The PDK used here is IHP SG13G2 with a modified .lib file: the timing, capacitance and power values were changed, while the .lef, .gds and wire RC files are unchanged. All results below are for the modified .lib, and differ from what the original PDK gives.

$ cat config.mk
export PLATFORM = ihp-sg13g2
export DESIGN_NAME = seq_restoring_divider_flat
export DESIGN_NICKNAME = d
export VERILOG_FILES = /design/src/rtl/seq_restoring_divider_if.sv /design/src/rtl/seq_restoring_divider.sv /design/src/flat_wrapper.sv
export SDC_FILE = /design/constraint.sdc
export NUM_CORES = 1
export LEC_CHECK = 0
export ABC_AREA = 1
export BUFFER_PORTS_ARGS = -buffer_cell sg13g2_buf_2
export CORE_ASPECT_RATIO = 0.5
export CORE_MARGIN = 17
export CORE_UTILIZATION = 60
export DETAILED_ROUTE_END_ITERATION = 6
export LIB_FILES = /design/modified/sg13g2_stdcell_typ_1p20V_25C.lib
export PLACE_DENSITY_LB_ADDON = 0.08
export SYNTH_ARGS = -nofsm -noshare
export SYNTH_HDL_FRONTEND = slang
export SYNTH_SLANG_ARGS = --single-unit
$ cat constraint.sdc
create_clock -name clk -period 4.1 [get_ports clk]
set_clock_uncertainty 0.05 [all_clocks]
set_input_delay 0.205 -clock clk [delete_from_list [all_inputs] [get_ports clk]]
set_output_delay 0.205 -clock clk [all_outputs]
set_load 0.03 [all_outputs]
$ cat src/rtl/seq_restoring_divider_if.sv
// Start/busy/done handshake bundle for the sequential restoring divider.
interface seq_restoring_divider_if #(
    parameter int unsigned DW = 16,
    parameter int unsigned VW = 8
);
    logic          start;
    logic [DW-1:0] dividend;
    logic [VW-1:0] divisor;
    logic          busy;
    logic          done;
    logic [DW-1:0] quotient;
    logic [VW-1:0] remainder;
    logic          div_by_zero;

    // Requester side: issues operands and start, observes results
    modport master (
        output start, dividend, divisor,
        input  busy, done, quotient, remainder, div_by_zero
    );

    // Divider side
    modport slave (
        input  start, dividend, divisor,
        output busy, done, quotient, remainder, div_by_zero
    );
endinterface

$ cat src/rtl/seq_restoring_divider.sv
// Multi-cycle unsigned restoring divider: one quotient bit per clock, MSB first.
// Divide-by-zero short-circuits straight to DONE with an all-ones quotient.
module seq_restoring_divider #(
    parameter int unsigned DW = 16,
    parameter int unsigned VW = 8
) (
    input  logic                  clk,
    input  logic                  rst_n,
    seq_restoring_divider_if.slave bus
);
    localparam int unsigned CW = $clog2(DW);

    typedef enum logic [1:0] {
        IDLE = 2'd0,
        RUN  = 2'd1,
        DONE = 2'd2
    } state_t;

    state_t        state_q;
    state_t        state_n;

    logic [DW-1:0] dvd_q;       // dividend bits still to consume; quotient bits shift in at LSB
    logic [VW-1:0] dvs_q;
    logic [VW-1:0] prem_q;      // partial remainder, always < divisor between steps
    logic [CW-1:0] cnt_q;

    logic          busy_q;
    logic          done_q;
    logic          dbz_q;
    logic [DW-1:0] quo_q;
    logic [VW-1:0] rem_q;

    logic [VW:0]   shifted_c;
    logic [VW+1:0] trial_c;
    logic          neg_c;
    logic [VW-1:0] prem_step_c;
    logic [DW-1:0] dvd_step_c;
    logic          accept_c;
    logic          zero_div_c;
    logic          last_c;
    logic          unused_trial_bit;

    // One restoring step: shift in next dividend bit, trial subtract, restore on borrow
    always_comb begin
        shifted_c   = {prem_q, dvd_q[DW-1]};
        trial_c     = (VW+2)'(shifted_c) - (VW+2)'(dvs_q);
        neg_c       = trial_c[VW+1];
        prem_step_c = neg_c ? shifted_c[VW-1:0] : trial_c[VW-1:0];
        dvd_step_c  = {dvd_q[DW-2:0], ~neg_c};
    end

    // A non-negative trial result is below the divisor, so its bit VW is always zero
    assign unused_trial_bit = trial_c[VW];

    assign accept_c   = (state_q == IDLE) && bus.start;
    assign zero_div_c = (bus.divisor == '0);
    assign last_c     = (state_q == RUN) && (cnt_q == CW'(DW - 1));

    // Next-state logic
    always_comb begin
        state_n = state_q;
        case (state_q)
            IDLE: begin
                if (bus.start) begin
                    state_n = zero_div_c ? DONE : RUN;
                end
            end
            RUN: begin
                if (last_c) begin
                    state_n = DONE;
                end
            end
            DONE:    state_n = IDLE;
            default: state_n = IDLE;
        endcase
    end

    // State register
    always_ff @(posedge clk or negedge rst_n) begin
        if (!rst_n) begin
            state_q <= IDLE;
        end else begin
            state_q <= state_n;
        end
    end

    // Datapath, iteration counter and registered outputs
    always_ff @(posedge clk or negedge rst_n) begin
        if (!rst_n) begin
            dvd_q  <= '0;
            dvs_q  <= '0;
            prem_q <= '0;
            cnt_q  <= '0;
            busy_q <= 1'b0;
            done_q <= 1'b0;
            dbz_q  <= 1'b0;
            quo_q  <= '0;
            rem_q  <= '0;
        end else begin
            busy_q <= (state_n == RUN);
            done_q <= (state_n == DONE);
            if (accept_c) begin
                if (zero_div_c) begin
                    quo_q <= '1;
                    rem_q <= '0;
                    dbz_q <= 1'b1;
                end else begin
                    dvd_q  <= bus.dividend;
                    dvs_q  <= bus.divisor;
                    prem_q <= '0;
                    cnt_q  <= '0;
                end
            end else if (state_q == RUN) begin
                dvd_q  <= dvd_step_c;
                prem_q <= prem_step_c;
                cnt_q  <= cnt_q + CW'(1);
                if (last_c) begin
                    quo_q <= dvd_step_c;
                    rem_q <= prem_step_c;
                    dbz_q <= 1'b0;
                end
            end
        end
    end

    assign bus.busy        = busy_q;
    assign bus.done        = done_q;
    assign bus.quotient    = quo_q;
    assign bus.remainder   = rem_q;
    assign bus.div_by_zero = dbz_q;

endmodule

$ cat src/flat_wrapper.sv
// flat-port wrapper written by rule: the top's interface ports become plain ports
module seq_restoring_divider_flat 
#(
    parameter int unsigned DW = 16,
    parameter int unsigned VW = 8
)
  (clk, rst_n, bus_start, bus_dividend, bus_divisor, bus_busy, bus_done, bus_quotient, bus_remainder, bus_div_by_zero);
  seq_restoring_divider_if #(.DW(DW), .VW(VW)) bus_i ();
  input  logic clk;
  input  logic rst_n;
  input wire logic [$bits(bus_i.start)-1:0] bus_start;
  input wire logic [$bits(bus_i.dividend)-1:0] bus_dividend;
  input wire logic [$bits(bus_i.divisor)-1:0] bus_divisor;
  output wire logic [$bits(bus_i.busy)-1:0] bus_busy;
  output wire logic [$bits(bus_i.done)-1:0] bus_done;
  output wire logic [$bits(bus_i.quotient)-1:0] bus_quotient;
  output wire logic [$bits(bus_i.remainder)-1:0] bus_remainder;
  output wire logic [$bits(bus_i.div_by_zero)-1:0] bus_div_by_zero;
  assign bus_i.start = bus_start;
  assign bus_i.dividend = bus_dividend;
  assign bus_i.divisor = bus_divisor;
  assign bus_busy = bus_i.busy;
  assign bus_done = bus_i.done;
  assign bus_quotient = bus_i.quotient;
  assign bus_remainder = bus_i.remainder;
  assign bus_div_by_zero = bus_i.div_by_zero;
  seq_restoring_divider #(.DW(DW), .VW(VW)) u_core (.clk(clk), .rst_n(rst_n), .bus(bus_i));
endmodule
$ cat ihp-sg13g2_excerpts/config.mk
# Excerpt of ihp-sg13g2/config.mk
# The design's config.mk overrides what is set with ?=.
export DONT_USE_CELLS += \
sg13g2_lgcp_1 \
sg13g2_sighold \
sg13g2_slgcp_1 \
sg13g2_dfrbp_2
export MIN_ROUTING_LAYER    ?= Metal2
export MAX_ROUTING_LAYER    ?= Metal5
$ cat ihp-sg13g2_excerpts/tech.lef
# Excerpt of ihp-sg13g2/lef/sg13g2_tech.lef
LAYER Metal1
  TYPE ROUTING ;
  DIRECTION HORIZONTAL ;
  PITCH 0.42 ;
  WIDTH 0.16 ;
END Metal1
LAYER Metal2
  TYPE ROUTING ;
  DIRECTION VERTICAL ;
  PITCH 0.48 ;
  WIDTH 0.20 ;
END Metal2
LAYER Metal3
  TYPE ROUTING ;
  DIRECTION HORIZONTAL ;
  PITCH 0.42 ;
  WIDTH 0.20 ;
END Metal3
LAYER Metal4
  TYPE ROUTING ;
  DIRECTION VERTICAL ;
  PITCH 0.48 ;
  WIDTH 0.20 ;
END Metal4
LAYER Metal5
  TYPE ROUTING ;
  DIRECTION HORIZONTAL ;
  PITCH 0.42 ;
  WIDTH 0.20 ;
END Metal5
# Excerpt of ihp-sg13g2/lef/sg13g2_stdcell.lef
SITE CoreSite
  CLASS CORE ;
  SIZE 0.48 BY 3.78 ;
END CoreSite
$ cat ihp-sg13g2_excerpts/setRC.tcl
# Excerpt of ihp-sg13g2/setRC.tcl
# kohm/um and pF/um, for estimates until the routed wires are extracted.
set_layer_rc -layer Metal2 -resistance 2.53519E-03 -capacitance 1.69121E-04
set_layer_rc -layer Metal3 -resistance 1.54329E-03 -capacitance 1.82832E-04
set_layer_rc -layer Metal4 -resistance 6.31424E-04 -capacitance 1.66454E-04
set_layer_rc -layer Metal5 -resistance 6.84051E-04 -capacitance 8.57431E-05
set_wire_rc -signal -resistance 2.07259E-03 -capacitance 1.73072E-04
set_wire_rc -clock -resistance 2.48603E-03 -capacitance 1.44812E-04
$ cat ihp-sg13g2_excerpts/modified/cells.lib
/* Modified .lib (not the original IHP SG13G2 values) */
/* Excerpt of the modified library that the flow read. Cells: for some kinds of gate, the type with
   the most total area after synthesis of the first run. Some cells of the worst setup path after
   synthesis of the first run are included. Delay tables are given for some arcs of that path, cut
   to the rows and columns near its slews and loads. Of an arc's conditions, only those that set its
   delay on the path are kept. Further tables are examples, with their first few index points only.
   Everything else is left out. */
/* /design/modified/sg13g2_stdcell_typ_1p20V_25C.lib (modified) */
library (sg13g2_stdcell_typ_1p20V_25C) {
  delay_model : table_lookup;
  capacitive_load_unit (1,pf);
  leakage_power_unit : "1pW";
  time_unit : "1ns";
  voltage_unit : "1V";
  input_threshold_pct_fall : 50;
  input_threshold_pct_rise : 50;
  nom_voltage : 1.2;
  output_threshold_pct_fall : 50;
  output_threshold_pct_rise : 50;
  slew_lower_threshold_pct_fall : 20;
  slew_lower_threshold_pct_rise : 20;
  slew_upper_threshold_pct_fall : 80;
  slew_upper_threshold_pct_rise : 80;
  power_lut_template (POWER_7x7ds1) {
    variable_1 : input_transition_time;
    variable_2 : total_output_net_capacitance;
  }
  lu_table_template (TIMING_DELAY_7x7ds1) {
    variable_1 : input_net_transition;
    variable_2 : total_output_net_capacitance;
  }
  power_lut_template (passive_POWER_7x1ds1) {
    variable_1 : input_transition_time;
  }
  cell (sg13g2_a21oi_1) {
    area : 9.072;
    cell_leakage_power : 243.836;
    pin (Y) {
      direction : "output";
      function : "!((A1*A2)+B1)";
      internal_power () {
        related_pin : "B1";
        rise_power (POWER_7x7ds1) {
          index_1 ("0.0186, 0.0966, 0.174");
          index_2 ("0.001, 0.0234, 0.039");
          values ( \
            "0.00317488, 0.00380834, 0.0037499", \
            "0.00309073, 0.00345601, 0.00352401", \
            "0.00330875, 0.00334764, 0.00343188" \
          );
        }
      }
    }
    pin (A1) {
      direction : "input";
      capacitance : 0.00337559;
    }
    pin (A2) {
      direction : "input";
      capacitance : 0.00341543;
    }
    pin (B1) {
      direction : "input";
      capacitance : 0.00322368;
    }
  }
  cell (sg13g2_a22oi_1) {
    area : 10.8486;
    pin (Y) {
      direction : "output";
      function : "!((A1*A2)+(B1*B2))";
      timing () {
        related_pin : "B2";
        timing_sense : negative_unate;
        timing_type : combinational;
        when : "(A1 * !A2)";
        cell_rise (TIMING_DELAY_7x7ds1) {
          index_1 ("0.0186, 0.0966");
          index_2 ("0.001, 0.0234");
          values ( \
            "0.0791804, 0.293693", \
            "0.124284, 0.350978" \
          );
        }
      }
    }
    pin (A1) {
      direction : "input";
      capacitance : 0.00347604;
    }
    pin (A2) {
      direction : "input";
      capacitance : 0.00346717;
    }
    pin (B1) {
      direction : "input";
      capacitance : 0.00340241;
    }
    pin (B2) {
      direction : "input";
      capacitance : 0.00337724;
    }
  }
  cell (sg13g2_and2_1) {
    area : 9.072;
    cell_leakage_power : 235.313;
    pin (X) {
      direction : "output";
      function : "(A*B)";
      timing () {
        related_pin : "A";
        timing_sense : positive_unate;
        timing_type : combinational;
        cell_rise (TIMING_DELAY_7x7ds1) {
          index_1 ("0.0186, 0.0966, 0.174");
          index_2 ("0.001, 0.0234");
          values ( \
            "0.0742532, 0.151292", \
            "0.110306, 0.188434", \
            "0.133964, 0.213018" \
          );
        }
      }
    }
    pin (A) {
      direction : "input";
      capacitance : 0.0032799;
    }
    pin (B) {
      direction : "input";
      capacitance : 0.00327159;
    }
  }
  cell (sg13g2_buf_1) {
    area : 7.2576;
    cell_leakage_power : 207.396;
    pin (X) {
      direction : "output";
      function : "A";
      timing () {
        related_pin : "A";
        timing_sense : positive_unate;
        timing_type : combinational;
        cell_rise (TIMING_DELAY_7x7ds1) {
          index_1 ("0.0186, 0.0966, 0.174");
          index_2 ("0.001, 0.0234");
          values ( \
            "0.0730603, 0.169513", \
            "0.121972, 0.219365", \
            "0.152568, 0.251045" \
          );
        }
      }
    }
    pin (A) {
      direction : "input";
      capacitance : 0.00264817;
    }
  }
  cell (sg13g2_dfrbpq_1) {
    area : 48.9888;
    cell_leakage_power : 811.72;
    pin (Q) {
      direction : "output";
      function : "IQ";
      timing () {
        related_pin : "CLK";
        timing_sense : non_unate;
        timing_type : rising_edge;
        cell_rise (TIMING_DELAY_7x7ds1) {
          index_1 ("0.0186, 0.0966, 0.174");
          index_2 ("0.0234, 0.039");
          values ( \
            "0.367783, 0.439688", \
            "0.431105, 0.503202", \
            "0.473515, 0.545594" \
          );
        }
      }
    }
    pin (CLK) {
      direction : "input";
      capacitance : 0.00390525;
      internal_power () {
        rise_power (passive_POWER_7x1ds1) {
          index_1 ("0.0186, 0.0966, 0.174");
          values ( \
            "0.00983165, 0.00948784, 0.00951134" \
          );
        }
      }
    }
    pin (D) {
      direction : "input";
      capacitance : 0.00200166;
    }
    pin (RESET_B) {
      direction : "input";
      capacitance : 0.00717219;
    }
    ff (IQ,IQN) {
      clear : "RESET_B'";
      clocked_on : "CLK";
      next_state : "D";
    }
  }
  cell (sg13g2_inv_1) {
    area : 5.4432;
    cell_leakage_power : 108.996;
    pin (Y) {
      direction : "output";
      function : "!(A)";
      timing () {
        related_pin : "A";
        timing_sense : negative_unate;
        timing_type : combinational;
        cell_fall (TIMING_DELAY_7x7ds1) {
          index_1 ("0.0966, 0.174");
          index_2 ("0.001, 0.0234");
          values ( \
            "0.0460337, 0.136706", \
            "0.0584719, 0.176198" \
          );
        }
      }
    }
    pin (A) {
      direction : "input";
      capacitance : 0.00378503;
    }
  }
  cell (sg13g2_mux2_1) {
    area : 18.144;
    cell_leakage_power : 371.972;
    pin (X) {
      direction : "output";
      function : "(!S*A0)+(S*A1)";
      timing () {
        related_pin : "A0";
        timing_sense : positive_unate;
        timing_type : combinational;
        cell_rise (TIMING_DELAY_7x7ds1) {
          index_1 ("0.0186, 0.0966, 0.174");
          index_2 ("0.001, 0.0234, 0.039");
          values ( \
            "0.108867, 0.206182, 0.267351", \
            "0.157805, 0.255578, 0.31688", \
            "0.191107, 0.290111, 0.35161" \
          );
        }
      }
    }
    pin (A0) {
      direction : "input";
      capacitance : 0.00372594;
    }
    pin (A1) {
      direction : "input";
      capacitance : 0.00386538;
    }
    pin (S) {
      direction : "input";
      capacitance : 0.00676742;
    }
  }
  cell (sg13g2_nand2_1) {
    area : 7.2576;
    cell_leakage_power : 180.365;
    pin (Y) {
      direction : "output";
      function : "!(A*B)";
      timing () {
        related_pin : "A";
        timing_sense : negative_unate;
        timing_type : combinational;
        cell_rise (TIMING_DELAY_7x7ds1) {
          index_1 ("0.0186, 0.0966");
          index_2 ("0.001, 0.0234");
          values ( \
            "0.0343042, 0.131159", \
            "0.0659955, 0.195565" \
          );
        }
      }
    }
    pin (A) {
      direction : "input";
      capacitance : 0.0041846;
    }
    pin (B) {
      direction : "input";
      capacitance : 0.00431827;
    }
  }
  cell (sg13g2_nor2_1) {
    area : 7.2576;
    cell_leakage_power : 209.796;
    pin (Y) {
      direction : "output";
      function : "!(A+B)";
      timing () {
        related_pin : "B";
        timing_sense : negative_unate;
        timing_type : combinational;
        cell_fall (TIMING_DELAY_7x7ds1) {
          index_1 ("0.0966, 0.174, 0.3294");
          index_2 ("0.001, 0.0234");
          values ( \
            "0.0483801, 0.134155", \
            "0.0610888, 0.172656", \
            "0.0771335, 0.230226" \
          );
        }
      }
      internal_power () {
        related_pin : "B";
        rise_power (POWER_7x7ds1) {
          index_1 ("0.0186, 0.0966, 0.174");
          index_2 ("0.001, 0.0234");
          values ( \
            "0.0031776, 0.00377194", \
            "0.00305894, 0.00341162", \
            "0.00327814, 0.00338016" \
          );
        }
      }
    }
    pin (A) {
      direction : "input";
      capacitance : 0.00398329;
    }
    pin (B) {
      direction : "input";
      capacitance : 0.00382397;
    }
  }
  cell (sg13g2_nor2_2) {
    area : 10.8864;
    pin (Y) {
      direction : "output";
      function : "!(A+B)";
      timing () {
        related_pin : "A";
        timing_sense : negative_unate;
        timing_type : combinational;
        cell_rise (TIMING_DELAY_7x7ds1) {
          index_1 ("0.0186, 0.0966, 0.174");
          index_2 ("0.001, 0.0234");
          values ( \
            "0.044122, 0.118947", \
            "0.0702555, 0.153326", \
            "0.0835412, 0.180018" \
          );
        }
      }
    }
    pin (A) {
      direction : "input";
      capacitance : 0.00760235;
    }
    pin (B) {
      direction : "input";
      capacitance : 0.00734166;
    }
  }
  cell (sg13g2_nor2b_2) {
    area : 12.7008;
    pin (Y) {
      direction : "output";
      function : "!(A+!B_N)";
      timing () {
        related_pin : "A";
        timing_sense : negative_unate;
        timing_type : combinational;
        cell_fall (TIMING_DELAY_7x7ds1) {
          index_1 ("0.0186, 0.0966");
          index_2 ("0.001, 0.0468, 0.078");
          values ( \
            "0.0224585, 0.0853573, 0.125766", \
            "0.044011, 0.137101, 0.180797" \
          );
        }
      }
    }
    pin (A) {
      direction : "input";
      capacitance : 0.00742986;
    }
    pin (B_N) {
      direction : "input";
      capacitance : 0.00351142;
    }
  }
  cell (sg13g2_o21ai_1) {
    area : 9.072;
    cell_leakage_power : 154.501;
    pin (Y) {
      direction : "output";
      function : "!((A1+A2)*B1)";
      timing () {
        related_pin : "A1";
        timing_sense : negative_unate;
        timing_type : combinational;
        cell_rise (TIMING_DELAY_7x7ds1) {
          index_1 ("0.0186, 0.0966, 0.174");
          index_2 ("0.001, 0.0234");
          values ( \
            "0.104941, 0.351094", \
            "0.149697, 0.40197", \
            "0.178798, 0.445511" \
          );
        }
      }
    }
    pin (A1) {
      direction : "input";
      capacitance : 0.00509104;
    }
    pin (A2) {
      direction : "input";
      capacitance : 0.00504431;
    }
    pin (B1) {
      direction : "input";
      capacitance : 0.00484654;
    }
  }
  cell (sg13g2_xnor2_1) {
    area : 14.5152;
    cell_leakage_power : 278.517;
    pin (Y) {
      direction : "output";
      function : "!(A^B)";
      timing () {
        related_pin : "A";
        timing_sense : non_unate;
        timing_type : combinational;
        cell_rise (TIMING_DELAY_7x7ds1) {
          index_1 ("0.0186, 0.0966, 0.174");
          index_2 ("0.001, 0.0234, 0.039");
          values ( \
            "0.0799623, 0.27403, 0.40623", \
            "0.120449, 0.321317, 0.454052", \
            "0.145599, 0.362159, 0.496041" \
          );
        }
      }
    }
    pin (A) {
      direction : "input";
      capacitance : 0.00584666;
    }
    pin (B) {
      direction : "input";
      capacitance : 0.00529184;
    }
  }
}
The following results are with the modified .lib, not the original.
* Yosys cells after proc, flatten, opt, wreduce, memory -nomap -nowiden
Index checks and enable logic that the tools add are counted.
** Word-level totals
- Flip-flop bits (word level) :: 65
- Input port bits :: 27
- Output and inout port bits :: 27
** Cells by class
- Add/subtract/negate cells :: 2
- Equality and inequality tests :: 6
- Muxes and demuxes :: 26
- Bitwise logic cells :: 2
- Reductions and logical operators :: 9
** Operators with widths (count)
- $mux W16 :: 7
- $mux W8 :: 8
- $mux W4 :: 3
- $sub A9 B8 Y10 :: 1
- $logic_not A8 Y1 :: 1
- $mux W2 :: 3
- $add A4 B1 Y4 const B :: 1
- $eq A2 B1 Y1 const B :: 2
- $eq A4 B4 Y1 const B :: 1
- $mux W1 :: 4
- $ne A2 B2 Y1 const B :: 2
- $pmux W2 S2 :: 1
- $reduce_and A2 Y1 :: 2
- $reduce_bool A2 Y1 :: 2
- $reduce_and A3 Y1 :: 1
- $eq A2 B2 Y1 const B :: 1
- $logic_and A1 B1 Y1 :: 2
- $logic_not A2 Y1 :: 1
- $not A1 Y1 :: 2

* Depth between registers and ports, before layout
Gate-level depths: netlist of the first run.
- Word-level depth :: 5
- Gate-level depth with buffers :: 23
- Depth with buffers taken out :: 23

* Worst setup path before layout of the first run
Ideal clock, no wire load.
- Path type :: register -> register
- Start :: reg u_core.prem_q[0]
- End :: reg u_core.dvd_q[0]
- Library setup time :: 0.206 ns
- Arrival :: 1.979 ns
- Required time :: 3.844 ns
- Slack :: 1.865 ns
- Stages on the path, launching flop included :: 22
- Path buffers :: 0
- Cells stage by stage :: dfrbpq_1 -> nor2_1 -> nor2_2 -> nor2b_1 -> nor2b_2 -> nor2b_1 -> nor2b_2 -> nor2b_2 -> nor2b_2 -> nor2b_1 -> nor2b_2 -> nor2b_2 -> nor2b_2 -> nor2b_1 -> nor2b_2 -> nor2b_2 -> nor2b_2 -> inv_2 -> nor2_2 -> inv_4 -> a22oi_1 -> inv_1
** Between the ends
- Cells in the longest elaborated chain, start to end :: 4
** Ends and longest elaborated chain
- start, declared :: RTL line seq_restoring_divider.sv:24 : logic [VW-1:0] prem_q;
- start signal, assigned :: RTL line seq_restoring_divider.sv:115 : prem_q <= prem_step_c;
- $sub A9 B8 Y10 :: RTL line seq_restoring_divider.sv:46 : trial_c = (VW+2)'(shifted_c) - (VW+2)'(dvs_q);
- $not A1 Y1 :: RTL line seq_restoring_divider.sv:49 : dvd_step_c = {dvd_q[DW-2:0], ~neg_c};
- $mux W16 :: RTL line seq_restoring_divider.sv:113 : end else if (state_q == RUN) begin
- $mux W16 :: RTL line seq_restoring_divider.sv:102 : if (accept_c) begin
- end signal, assigned :: RTL line seq_restoring_divider.sv:108 : dvd_q <= bus.dividend;
- end signal, assigned :: RTL line seq_restoring_divider.sv:114 : dvd_q <= dvd_step_c;
- end, declared :: RTL line seq_restoring_divider.sv:22 : logic [DW-1:0] dvd_q;
Every way passes these cells. The select of a mux whose other input is x is not followed.
A chain may end at the register's enable or synchronous reset.

* Worst setup path after layout of the first run
- Start :: reg u_core.cnt_q[1]
- End :: reg u_core.quo_q[15] (netlist: u_core.bus.quotient[15])
** Between the ends
- Cells in the longest elaborated chain, start to end :: 4
** Ends and longest elaborated chain
- start, declared :: RTL line seq_restoring_divider.sv:25 : logic [CW-1:0] cnt_q;
- start signal, assigned :: RTL line seq_restoring_divider.sv:116 : cnt_q <= cnt_q + CW'(1);
- $eq A4 B4 Y1 :: RTL line seq_restoring_divider.sv:57 : assign last_c = (state_q == RUN) && (cnt_q == CW'(DW - 1));
- $logic_and A1 B1 Y1 :: RTL line seq_restoring_divider.sv:57
- $reduce_bool A2 Y1 (no source line)
- $reduce_and A3 Y1 (no source line)
- end signal, assigned :: RTL line seq_restoring_divider.sv:118 : quo_q <= dvd_step_c;
- end, declared :: RTL line seq_restoring_divider.sv:30 : logic [DW-1:0] quo_q;
Every way passes these cells.

* The excerpt's cells in the synthesized netlist of the first run
** Instances and area
- dfrbpq_1 :: count 63, total area 3086.3 um^2
- nor2_1 :: count 91, total area 660.4 um^2
- a21oi_1 :: count 41, total area 372.0 um^2
- inv_1 :: count 59, total area 321.1 um^2
- nor2b_2 :: count 15, total area 190.5 um^2
- a22oi_1 :: count 14, total area 151.9 um^2
- xnor2_1 :: count 8, total area 116.1 um^2
- mux2_1 :: count 6, total area 108.9 um^2
- buf_1 :: count 8, total area 58.1 um^2
- nand2_1 :: count 6, total area 43.5 um^2
- nor2_2 :: count 3, total area 32.7 um^2
- and2_1 :: count 3, total area 27.2 um^2
- o21ai_1 :: count 1, total area 9.1 um^2
- other types (11) :: count 48, total area 482.6 um^2
- total :: count 366, total area 5660.4 um^2

* Worst setup path after synthesis of the first run, arc by arc
Ideal clock, no wire load.
** Launch
- Path type :: register -> register
- Clock arrival at the launching flip-flop :: 0.0000 ns
** Arcs
- dfrbpq_1 :: pins CLK->Q, edge in and out rise->rise, input transition 0.0000 ns, fanout 5, output load 0.0239 pF, arc delay 0.3551 ns, output arrival 0.3551 ns
- nor2_1 :: pins B->Y, edge in and out rise->fall, input transition 0.1747 ns, fanout 1, output load 0.0077 pF, arc delay 0.0944 ns, output arrival 0.4495 ns
- nor2_2 :: pins A->Y, edge in and out fall->rise, input transition 0.0666 ns, fanout 2, output load 0.0092 pF, arc delay 0.0896 ns, output arrival 0.5391 ns
- nor2b_1 :: pins A->Y, edge in and out rise->fall, input transition 0.0670 ns, fanout 1, output load 0.0072 pF, arc delay 0.0602 ns, output arrival 0.5993 ns
- nor2b_2 :: pins A->Y, edge in and out fall->rise, input transition 0.0432 ns, fanout 2, output load 0.0092 pF, arc delay 0.0701 ns, output arrival 0.6693 ns
- nor2b_1 :: pins A->Y, edge in and out rise->fall, input transition 0.0670 ns, fanout 1, output load 0.0072 pF, arc delay 0.0602 ns, output arrival 0.7295 ns
- nor2b_2 :: pins A->Y, edge in and out fall->rise, input transition 0.0432 ns, fanout 2, output load 0.0131 pF, arc delay 0.0832 ns, output arrival 0.8128 ns
- nor2b_2 :: pins A->Y, edge in and out rise->fall, input transition 0.0839 ns, fanout 1, output load 0.0072 pF, arc delay 0.0525 ns, output arrival 0.8652 ns
- nor2b_2 :: pins A->Y, edge in and out fall->rise, input transition 0.0354 ns, fanout 2, output load 0.0094 pF, arc delay 0.0678 ns, output arrival 0.9330 ns
- nor2b_1 :: pins A->Y, edge in and out rise->fall, input transition 0.0660 ns, fanout 1, output load 0.0072 pF, arc delay 0.0598 ns, output arrival 0.9928 ns
- nor2b_2 :: pins A->Y, edge in and out fall->rise, input transition 0.0432 ns, fanout 2, output load 0.0131 pF, arc delay 0.0832 ns, output arrival 1.0760 ns
- nor2b_2 :: pins A->Y, edge in and out rise->fall, input transition 0.0838 ns, fanout 1, output load 0.0072 pF, arc delay 0.0525 ns, output arrival 1.1285 ns
- nor2b_2 :: pins A->Y, edge in and out fall->rise, input transition 0.0354 ns, fanout 2, output load 0.0094 pF, arc delay 0.0679 ns, output arrival 1.1964 ns
- nor2b_1 :: pins A->Y, edge in and out rise->fall, input transition 0.0660 ns, fanout 1, output load 0.0072 pF, arc delay 0.0598 ns, output arrival 1.2561 ns
- nor2b_2 :: pins A->Y, edge in and out fall->rise, input transition 0.0432 ns, fanout 2, output load 0.0106 pF, arc delay 0.0749 ns, output arrival 1.3310 ns
- nor2b_2 :: pins A->Y, edge in and out rise->fall, input transition 0.0732 ns, fanout 2, output load 0.0111 pF, arc delay 0.0561 ns, output arrival 1.3871 ns
- nor2b_2 :: pins A->Y, edge in and out fall->rise, input transition 0.0413 ns, fanout 6, output load 0.0272 pF, arc delay 0.1312 ns, output arrival 1.5183 ns
- inv_2 :: pins A->Y, edge in and out rise->fall, input transition 0.1459 ns, fanout 3, output load 0.0146 pF, arc delay 0.0803 ns, output arrival 1.5985 ns
- nor2_2 :: pins B->Y, edge in and out fall->rise, input transition 0.0574 ns, fanout 2, output load 0.0184 pF, arc delay 0.1115 ns, output arrival 1.7100 ns
- inv_4 :: pins A->Y, edge in and out rise->fall, input transition 0.1090 ns, fanout 6, output load 0.0394 pF, arc delay 0.0818 ns, output arrival 1.7919 ns
- a22oi_1 :: pins B2->Y, edge in and out fall->rise, input transition 0.0591 ns, fanout 1, output load 0.0038 pF, arc delay 0.1307 ns, output arrival 1.9226 ns
- inv_1 :: pins A->Y, edge in and out rise->fall, input transition 0.1293 ns, fanout 1, output load 0.0020 pF, arc delay 0.0559 ns, output arrival 1.9785 ns
** At the end point
- Arrival :: 1.9785 ns
- Required time :: 3.8438 ns
- Slack :: 1.8653 ns

The following results are with the modified .lib, not the original.
==> results of run 1 <==
-- final cells by class --
| type | count | area (um2) |
|---|---|---|
| inverters | 64 | 365 |
| fillers | 374 | 2000 |
| repair buffers | 89 | 831 |
| flip-flops and latches | 63 | 3090 |
| multi-input cells | 227 | 2100 |
| clock buffers | 18 | 406 |
-- final timing paths --
check | start | endpoint | slack (ns) | depth (start not counted)
setup reg to reg | u_core.cnt_q[1] | u_core.bus.quotient[15] | 1.24 | 10
setup / recovery | u_core.cnt_q[1] | u_core.bus.quotient[15] | 1.24 | 10
hold / removal | bus_dividend[13] | u_core.dvd_q[13] | 0.03 | 5
max in group asynchronous | rst_n | u_core.bus.remainder[1] | 2.86 | 3
min in group asynchronous | rst_n | u_core.bus.quotient[2] | 0.08 | 1
hold reg to reg | u_core.bus.remainder[2] | u_core.bus.remainder[2] | 0.46 | 2
-- metal layers --
metal / GRT usage, % / up-vias / wire (um)
Metal1: - / 1385 / -
Metal2: 21.2 / 1190 / 5480
Metal3: 13.6 / 53 / 4790
Metal4: 0 / 0 / 243
Metal5: 0 / - / 0
-- registers in the layout, indices dropped and copies added (netlist names) --
register / count
u_core.bus.busy: 1
u_core.prem_q: 8
u_core.dvs_q: 8
u_core.bus.done: 1
u_core.bus.remainder: 8
u_core.bus.div_by_zero: 1
u_core.cnt_q: 4
u_core.dvd_q: 16
u_core.bus.quotient: 16
-- cells by family after synthesis --
group                     share of synthesized area [%]
DFF                                                54.5
and+or+nand+nor                                    22.4
AOI/OAI and AO/OA                                  9.64
buffers and inverters                              8.40
muxes                                              1.92
xor gates and xnor gates                           3.08
-- per-stage QoR --
step | utilization, % | instance area (um2) | cells | power (W)
final | 77.2 | 6790 | 461 | 0.00317
after global routing | 77.2 | 6790 | 461 | 0.00334
after CTS | 77.2 | 6790 | 461 | 0.00317
after detailed placement | 70.9 | 6230 | 434 | 0.00252
after global placement | 70.9 | 6230 | 434 | 0.00248
after floorplan | - | 5660 | 366 | 0.00222
-- cell usage after synthesis, drive strengths merged --
cell / instances / area (um2)
a21o: 1 / 12.7
a21oi: 41 / 372
a22oi: 14 / 152
and2: 3 / 27.2
buf: 12 / 111
dfrbpq: 63 / 3090
inv: 64 / 365
mux2: 6 / 109
nand2: 7 / 54.4
nand2b: 4 / 36.3
nor2: 94 / 693
nor2b: 25 / 281
nor3: 16 / 145
nor4: 3 / 32.7
o21ai: 1 / 9.07
xnor2: 8 / 116
xor2: 4 / 58.1
-- power by group through the flow --
stage          combinational [W]  clock, W  sequential, W
2_1_floorplan           0.000909         0        0.00131
3_3_place_gp             0.00125         0        0.00123
3_5_place_dp             0.00128         0        0.00124
4_1_cts                  0.00130  0.000641        0.00123
5_1_grt                  0.00142  0.000670        0.00125
6_report                 0.00130  0.000634        0.00123
-- repair_timing --
item                      4_1_cts  5_1_grt
setup buffers                   0        0
gates resized for setup         0        0
hold buffers                    9        0
hold endpoints to repair        9        0
-- worst register-to-register path, delay by kind of cell, from the launching register on --
| kind | cells | stage delay, ns |
|---|---|---|
| AOI/OAI and AO/OA | 1 | 0.14 |
| buffers and inverters | 3 | 0.86 |
| DFF | 1 | 0.34 |
| and+or+nand+nor | 6 | 1.25 |
==> impl_metrics.ini, run 1 <==
[run_status]
status = complete, but fails checks
violations = max-fanout violations

[logic_synthesis]
synth_nets = 393
ys_types = 24
ys_warn_count = 1
mappedNetlistArea_mm2 = 0.00566
synthCells = 366
yosysSeqAreaShare_pct = 54.5
syn_avg_cell_area_um2 = 15.5
ys_seq_elements = 63

[power_and_ir_drop]
clock_power_share_pct = 20.0
switching_share_pct = 32.1
cell_internal_pwr_w = 0.00215
power_leakage_nw = 286
p_sw_w = 0.00102
combPwrFrac_pct = 41.1
power_frac_seq_pct = 38.9
irDropWorstVdd_uv = 4590
power_density_mw_per_mm2 = 467

[layout]
mostFrequentLayoutCell = nor2_1
n_antenna_cell = 0
final_cell_mix = nor2_1 (91), dfrbpq_1 (63), inv_1 (59), buf_2 (53), a21oi_1 (41)
finalNetCount = 489
syn_to_final_growth_pct = 19.9
layout-drive-gt1-share_pct = 20.8

[cts]
insertion_delay_ns = 0.55
htree_levels = 4
ctsLongestPathBuffers = 2
root_buffer = buf_4
clkSlewWorstSetupHoldPaths_ns = 0.06
cts.sinks = 63
cts_buffers = 17
tritoncts = done

[global_routing]
track_usage_pct = 8.50
grt_max_degree = 17
overflow = 0
antenna_found_initial = 0
grt_pass1_wl_um = 17100
grt_pass1_vias = 2724

[timing]
setup_violations = 0
finalHoldViolCount = 0
hold_slack_ns = 0.0272
rsz0062_at_grt = false
setup_ws_ns = 1.24
period_share_pct = 69.8
drv_fanout = 1
maxSlewViolCount = 0
fin_crit_ns = 2.86
max_freq_ghz = 0.349
slew_headroom_pct = 81.3
tightestPinTransition_ns = 0.470
tns_ns = 0

[route]
wirelength_um = 10500
vias = 2628
vias_per_cell = 5.70
antenna_left = 0
wl_per_cell_um = 22.8
drt_iter0_markers = 175
route.detailed.drc = 0
drt_pass1_iterations = 4

[critical_path]
endpoint_kind = register
crit_required_ns = 4.36
cp.arrival_ns = 3.12
crit_path_cell_trace = nand2_1 > nor2b_1 > nand2_1 > nor2_1 > nor2_1 > inv_1 > buf_1 > buf_1 > nor2_1 > a21oi_1
critPathSlowestCell = dfrbpq_1
crit_type = register to register
critPathBufInv = 3
crit_family = simple AND/OR/NAND/NOR gates
crit_top_cell = nor2_1
cp_max_fo = 8
critPathLaunchType = register
crit_path_max_incr_delay_ns = 0.34

[floorplanning]
die_area_mm2 = 0.0176
core_mm2 = 0.00879
ioPinCount = 54
die_h_um = 103
start_util_pct = 64.4
die_width_um = 171
rows = 17
n_tap_cell = 0

[placement]
dp_slack_ns = 1.34
dp_hpwl_um = 7950
port_buffers = 53
gp_congestion = 0.508

[hold_path]
worst_hold_path_type = primary input to register

[job]
maxCapViolations = 0
No activity file was read; power rests on OpenSTA's default activity.
==> run 2: changes to the inputs <==
Settings changed: CORE_UTILIZATION 60 to 51.
Clock period 4.1 ns to 2.4 ns, I/O delays scaled along.
The following results are with the modified .lib, not the original.
==> impl_metrics.ini, run 2 (synthesis gave the netlist of run 1 again) <==
[critical_path]
rrSetupSlack_ns = -0.0008
crit_top_cell = nor2b_2
endpoint_kind = register
critPathLaunchType = register
crit_path_cell_trace = inv_2 > nor2_2 > nor2_2 > nor2b_1 > nor2b_2 > nor2b_2 > nor2b_2 > nor2b_2 > nor2b_2 > nor2b_1 > nor2b_2 > nor2b_2 > nor2b_2 > nor2b_2 > nor2b_2 > nor2b_2 > nor2b_2 > inv_2 > nor2_2 > inv_4 > nor2b_2 > nor3_1 > nor2_1
crit_type = register to register
crit_path_max_incr_delay_ns = 0.36
cp.arrival_ns = 2.63
critPathSlowestCell = dfrbpq_2
cp_max_fo = 6
crit_required_ns = 2.63
ff2ff_path_depth = 23
r2r_end = u_core.bus.remainder[7]
r2r_start = u_core.dvs_q[1]

[cts]
cts_buffers = 17
clkSlewWorstSetupHoldPaths_ns = 0.05
ctsLongestPathBuffers = 2
insertion_delay_ns = 0.49
tritoncts = done
htree_levels = 4
cts.sinks = 63
root_buffer = buf_8

[power_and_ir_drop]
switching_share_pct = 29.0
cell_internal_pwr_w = 0.00456
power_density_mw_per_mm2 = 852
total_power_w = 0.00643
power_frac_seq_pct = 32.7
power_leakage_nw = 408
p_sw_w = 0.00187
irDropWorstVdd_uv = 16300
combPwrFrac_pct = 38.1
clock_power_share_pct = 29.2

[placement]
dp_hpwl_um = 7800
gp_congestion = 0.491
dpl-instance-area_mm2 = 0.00638
port_buffers = 53
place_inst = 452

[layout]
final_cell_mix = nor2_1 (90), buf_2 (61), dfrbpq_1 (59), inv_1 (58), buf_1 (47)
nFillCells = 511
layout-drive-gt1-share_pct = 23.5
instances_no_fill = 497
finalNetCount = 525
syn_to_final_growth_pct = 33.3
mostFrequentLayoutCell = nor2_1
n_antenna_cell = 0
design_area_mm2 = 0.00755

[timing]
period_share_pct = 100
slew_headroom_pct = 82.9
hold_slack_ns = 0.0254
maxSlewViolCount = 0
setup_ws_ns = -0.000761
finalHoldViolCount = 0
setup_violations = 1
max_freq_ghz = 0.417
tightestPinTransition_ns = 0.429
drv_fanout = 1
fin_crit_ns = 2.40
rsz0062_at_grt = true

[global_routing]
overflow = 0
grt_pass1_wl_um = 18000
track_usage_pct = 7.92
grt_max_degree = 17
grt_pass1_vias = 2852
antenna_found_initial = 0

[route]
route.metal4.wl_um = 175
route.detailed.drc = 0
antenna_left = 0
wl_metal2_um = 5970
drt_pass1_iterations = 4
wl_per_cell_um = 21.8
drt_iter0_markers = 96
vias_per_cell = 5.44
wirelength_um = 10800
vias = 2703
metal3_length_um = 4680

[floorplanning]
n_tap_cell = 0
die_h_um = 109
core_mm2 = 0.0107
ioPinCount = 54
rows = 19
start_util_pct = 53.1
die_width_um = 183
die_area_mm2 = 0.0199

[job]
maxCapViolations = 0

[hold_path]
worst_hold_path_type = primary input to asynchronous set/reset pin

[run_status]
violations = max-fanout violations, negative setup slack
status = complete, but fails checks
-- run 2: power by group through the flow --
stage	combinational, W	clock (W)	sequential [W]
final	0.00245	0.00188	0.00210
after global routing	0.00268	0.00195	0.00214
after CTS	0.00236	0.00190	0.00210
after detailed placement	0.00226	0	0.00211
after global placement	0.00223	0	0.00210
after floorplan	0.00155	0	0.00224
-- run 2: metrics by stage --
step             TNS, ns  setup slack, ns  util [%]
2_1_floorplan          0            0.165         -
3_3_place_gp           0           0.0396      59.9
3_5_place_dp      -0.236          -0.0399      59.9
4_1_cts                0          0.00653      70.2
5_1_grt            -2.54           -0.207      70.9
6_report       -0.000761        -0.000761      70.9
-- run 2: what timing repair did --
action,4_1_cts,5_1_grt
hold buffers,16,0
setup buffers,8,6
endpoints found under the setup margin,16,20
resized for setup,6,9
pin swaps,1,4
cloned,0,0
hold endpoints to repair,16,0
-- run 2: area by class of cell --
cell class              count  area, um2  share of cell area, %
clock buffers              18        764                   10.1
inverters                  64        367                   4.86
multi-input cells         227       2140                   28.4
flip-flops and latches     63       3090                   41.0
repair buffers            125       1180                   15.6
-- run 2: how the worst max path moves through the flow --
| stage | slack, ns | to | cells past startpoint | from |
|---|---|---|---|---|
| after floorplan | 0.17 | u_core.dvd_q[0] | 21 | u_core.prem_q[0] |
| after global placement | 0.04 | u_core.bus.remainder[7] | 22 | u_core.prem_q[0] |
| after detailed placement | -0.04 | u_core.prem_q[4] | 22 | u_core.prem_q[0] |
| after CTS | 0.007 | u_core.bus.remainder[6] | 22 | u_core.dvs_q[1] |
| after global routing | -0.21 | u_core.prem_q[7] | 23 | u_core.dvs_q[1] |
| final | -0.0008 | u_core.bus.remainder[7] | 23 | u_core.dvs_q[1] |
-- run 2: worst max-delay path, delay by kind of cell (launching register included) --
kind	cells	cell delay (ns)
buffers and inverters	3	0.28
and+or+nand+nor	20	1.49
DFF	1	0.36
-- run 2: per-layer routing --
metal | global-route usage [%] | part of all wire [%] | vias to the layer above
Metal2 | 19.7 | 55 | 1196
Metal1 | - | - | 1457
Metal5 | 0 | 0 | -
Metal4 | 0 | 1.6 | 0
Metal3 | 12.8 | 43 | 50
==> run 3: changes to the inputs <==
Settings changed: GPL_TIMING_DRIVEN from default to 0.
The following results are with the modified .lib, not the original.
==> impl_metrics.ini, run 3 (synthesis gave the netlist of run 1 again) <==
[run_status]
status = complete, but fails checks
violations = max-fanout violations, negative setup slack

[layout]
nFillCells = 491
regArea_mm2 = 0.00309
final_cell_mix = nor2_1 (81), buf_2 (60), dfrbpq_1 (59), inv_1 (56), a21oi_1 (40)
design_area_mm2 = 0.00766
multi_input_area_mm2 = 0.00220
finalNetCount = 522
syn_to_final_growth_pct = 35.3
layout-drive-gt1-share_pct = 28.5
mostFrequentLayoutCell = nor2_1
n_antenna_cell = 0

[floorplanning]
rows = 19
n_tap_cell = 0
start_util_pct = 53.1
core_mm2 = 0.0107
ioPinCount = 54
die_width_um = 183
die_h_um = 109
die_area_mm2 = 0.0199

[power_and_ir_drop]
power_leakage_nw = 408
cell_internal_pwr_w = 0.00467
combPwrFrac_pct = 39.9
p_sw_w = 0.00198
total_power_w = 0.00664
irDropWorstVdd_uv = 6720
power_frac_seq_pct = 31.7
clock_power_share_pct = 28.4
power_density_mw_per_mm2 = 867
switching_share_pct = 29.7

[critical_path]
crit_top_cell = nor2b_2
ff2ff_path_depth = 23
cp_max_fo = 6
critPathLaunchType = register
cp.arrival_ns = 2.71
endpoint_kind = register
crit_required_ns = 2.63
critPathSlowestCell = dfrbpq_2
critPathLaunch = u_core.prem_q[0]
r2r_end = u_core.bus.remainder[7]
crit_path_max_incr_delay_ns = 0.37
rrSetupSlack_ns = -0.08
crit_type = register to register
r2r_start = u_core.prem_q[0]
crit_path_cell_trace = inv_2 > nor2_2 > nor2_2 > nor2b_2 > nor2b_2 > nor2b_2 > nor2b_2 > nor2b_2 > nor2b_2 > nor2b_1 > nor2b_2 > nor2b_2 > nor2b_2 > nor2b_1 > nor2b_2 > nor2b_2 > nor2b_2 > inv_2 > nor2_2 > inv_4 > nor2b_2 > nor3_1 > nor2_1

[global_routing]
track_usage_pct = 8.43
grt_pass1_wl_um = 18900
antenna_found_initial = 0
overflow = 0
grt_pass1_vias = 2836
grt_max_degree = 17

[route]
route.detailed.drc = 0
wirelength_um = 12100
vias = 2806
wl_per_cell_um = 24.5
drt_pass1_iterations = 4
antenna_left = 0
drt_iter0_markers = 131
vias_per_cell = 5.68

[hold_path]
hold_depth = 5
worst_hold_path_type = primary input to register
hold_end = u_core.dvd_q[11]
holdCritStartpoint = bus_dividend[11]

[timing]
setup_ws_ns = -0.0763
drv_fanout = 1
fin_crit_ns = 2.48
rsz0062_at_grt = true
max_freq_ghz = 0.404
hold_slack_ns = 0.0117
tightestPinTransition_ns = 0.459
finalHoldViolCount = 0
slew_headroom_pct = 81.7
maxSlewViolCount = 0
period_share_pct = 103
setup_violations = 17

[cts]
htree_levels = 4
cts_buffers = 17
clkSlewWorstSetupHoldPaths_ns = 0.05
tritoncts = done
ctsLongestPathBuffers = 2
insertion_delay_ns = 0.50
root_buffer = buf_8
cts.sinks = 63

[placement]
port_buffers = 53
dp_slack_ns = -0.577
dp_hpwl_um = 8630
gp_congestion = 0.489
dpl-instance-area_mm2 = 0.00632

[job]
maxCapViolations = 0
## run 3: changes by cell type in the layout (fill, tap and decap cells not counted), moves of 4 or more
cell    change
buf_4       +6
buf_8       +4
buf_1       -9
nor2_2      +9
nor2_1      -9
## run 3: how the worst max path moves through the flow
stage / to
5_1_grt: u_core.bus.remainder[7]
4_1_cts: u_core.bus.remainder[7]
3_3_place_gp: u_core.cnt_q[1]
6_report: u_core.bus.remainder[7]
2_1_floorplan: u_core.dvd_q[0]
3_5_place_dp: u_core.bus.quotient[14]
## run 3: area by class of cell
class	instances	area share [%]
buffer	12	1.68
clock buffer	18	9.97
inverter	64	4.83
multi-input combinational	227	28.7
sequential	63	40.4
timing repair buffer	110	14.5
## run 3: power by group through the flow
stage | clock network (W) | registers [W] | logic [W]
detailed placement | 0 | 0.00211 | 0.00221
global route | 0.00195 | 0.00214 | 0.00287
floorplan | 0 | 0.00224 | 0.00155
global placement | 0 | 0.00210 | 0.00214
CTS | 0.00190 | 0.00210 | 0.00239
finish | 0.00189 | 0.00210 | 0.00265
## run 3: worst max-delay path: cells and delay by family (launching register included)
| family | cells | cell delay (ns) |
|---|---|---|
| and+or+nand+nor | 20 | 1.59 |
| DFF | 1 | 0.37 |
| buffers and inverters | 3 | 0.26 |
## run 3: timing repair
action                                  4_1_cts  5_1_grt
setup buffers                                11        8
pin swaps                                     3        4
resized for setup                            27       25
endpoints found under the hold margin        13        0
hold buffers                                 13        0
endpoints found under the setup margin       47       47
## run 3: per-layer routing
metal,routed length [um],global-route usage (%),vias to the layer above,share of wire [%]
Metal1,-,-,1453,-
Metal2,6320,21.1,1271,52
Metal4,446,0,0,3.7
Metal5,0,0,-,0
Metal3,5330,13.5,82,44
## run 3: through the flow
step           instances  util (%)   TNS, ns
2_1_floorplan        366         -         0
3_3_place_gp         419      57.7     -2.28
3_5_place_dp         444      59.4    -11.01
4_1_cts              486      70.1  -0.00402
5_1_grt              494      71.9     -3.76
6_report             494      71.9    -0.824
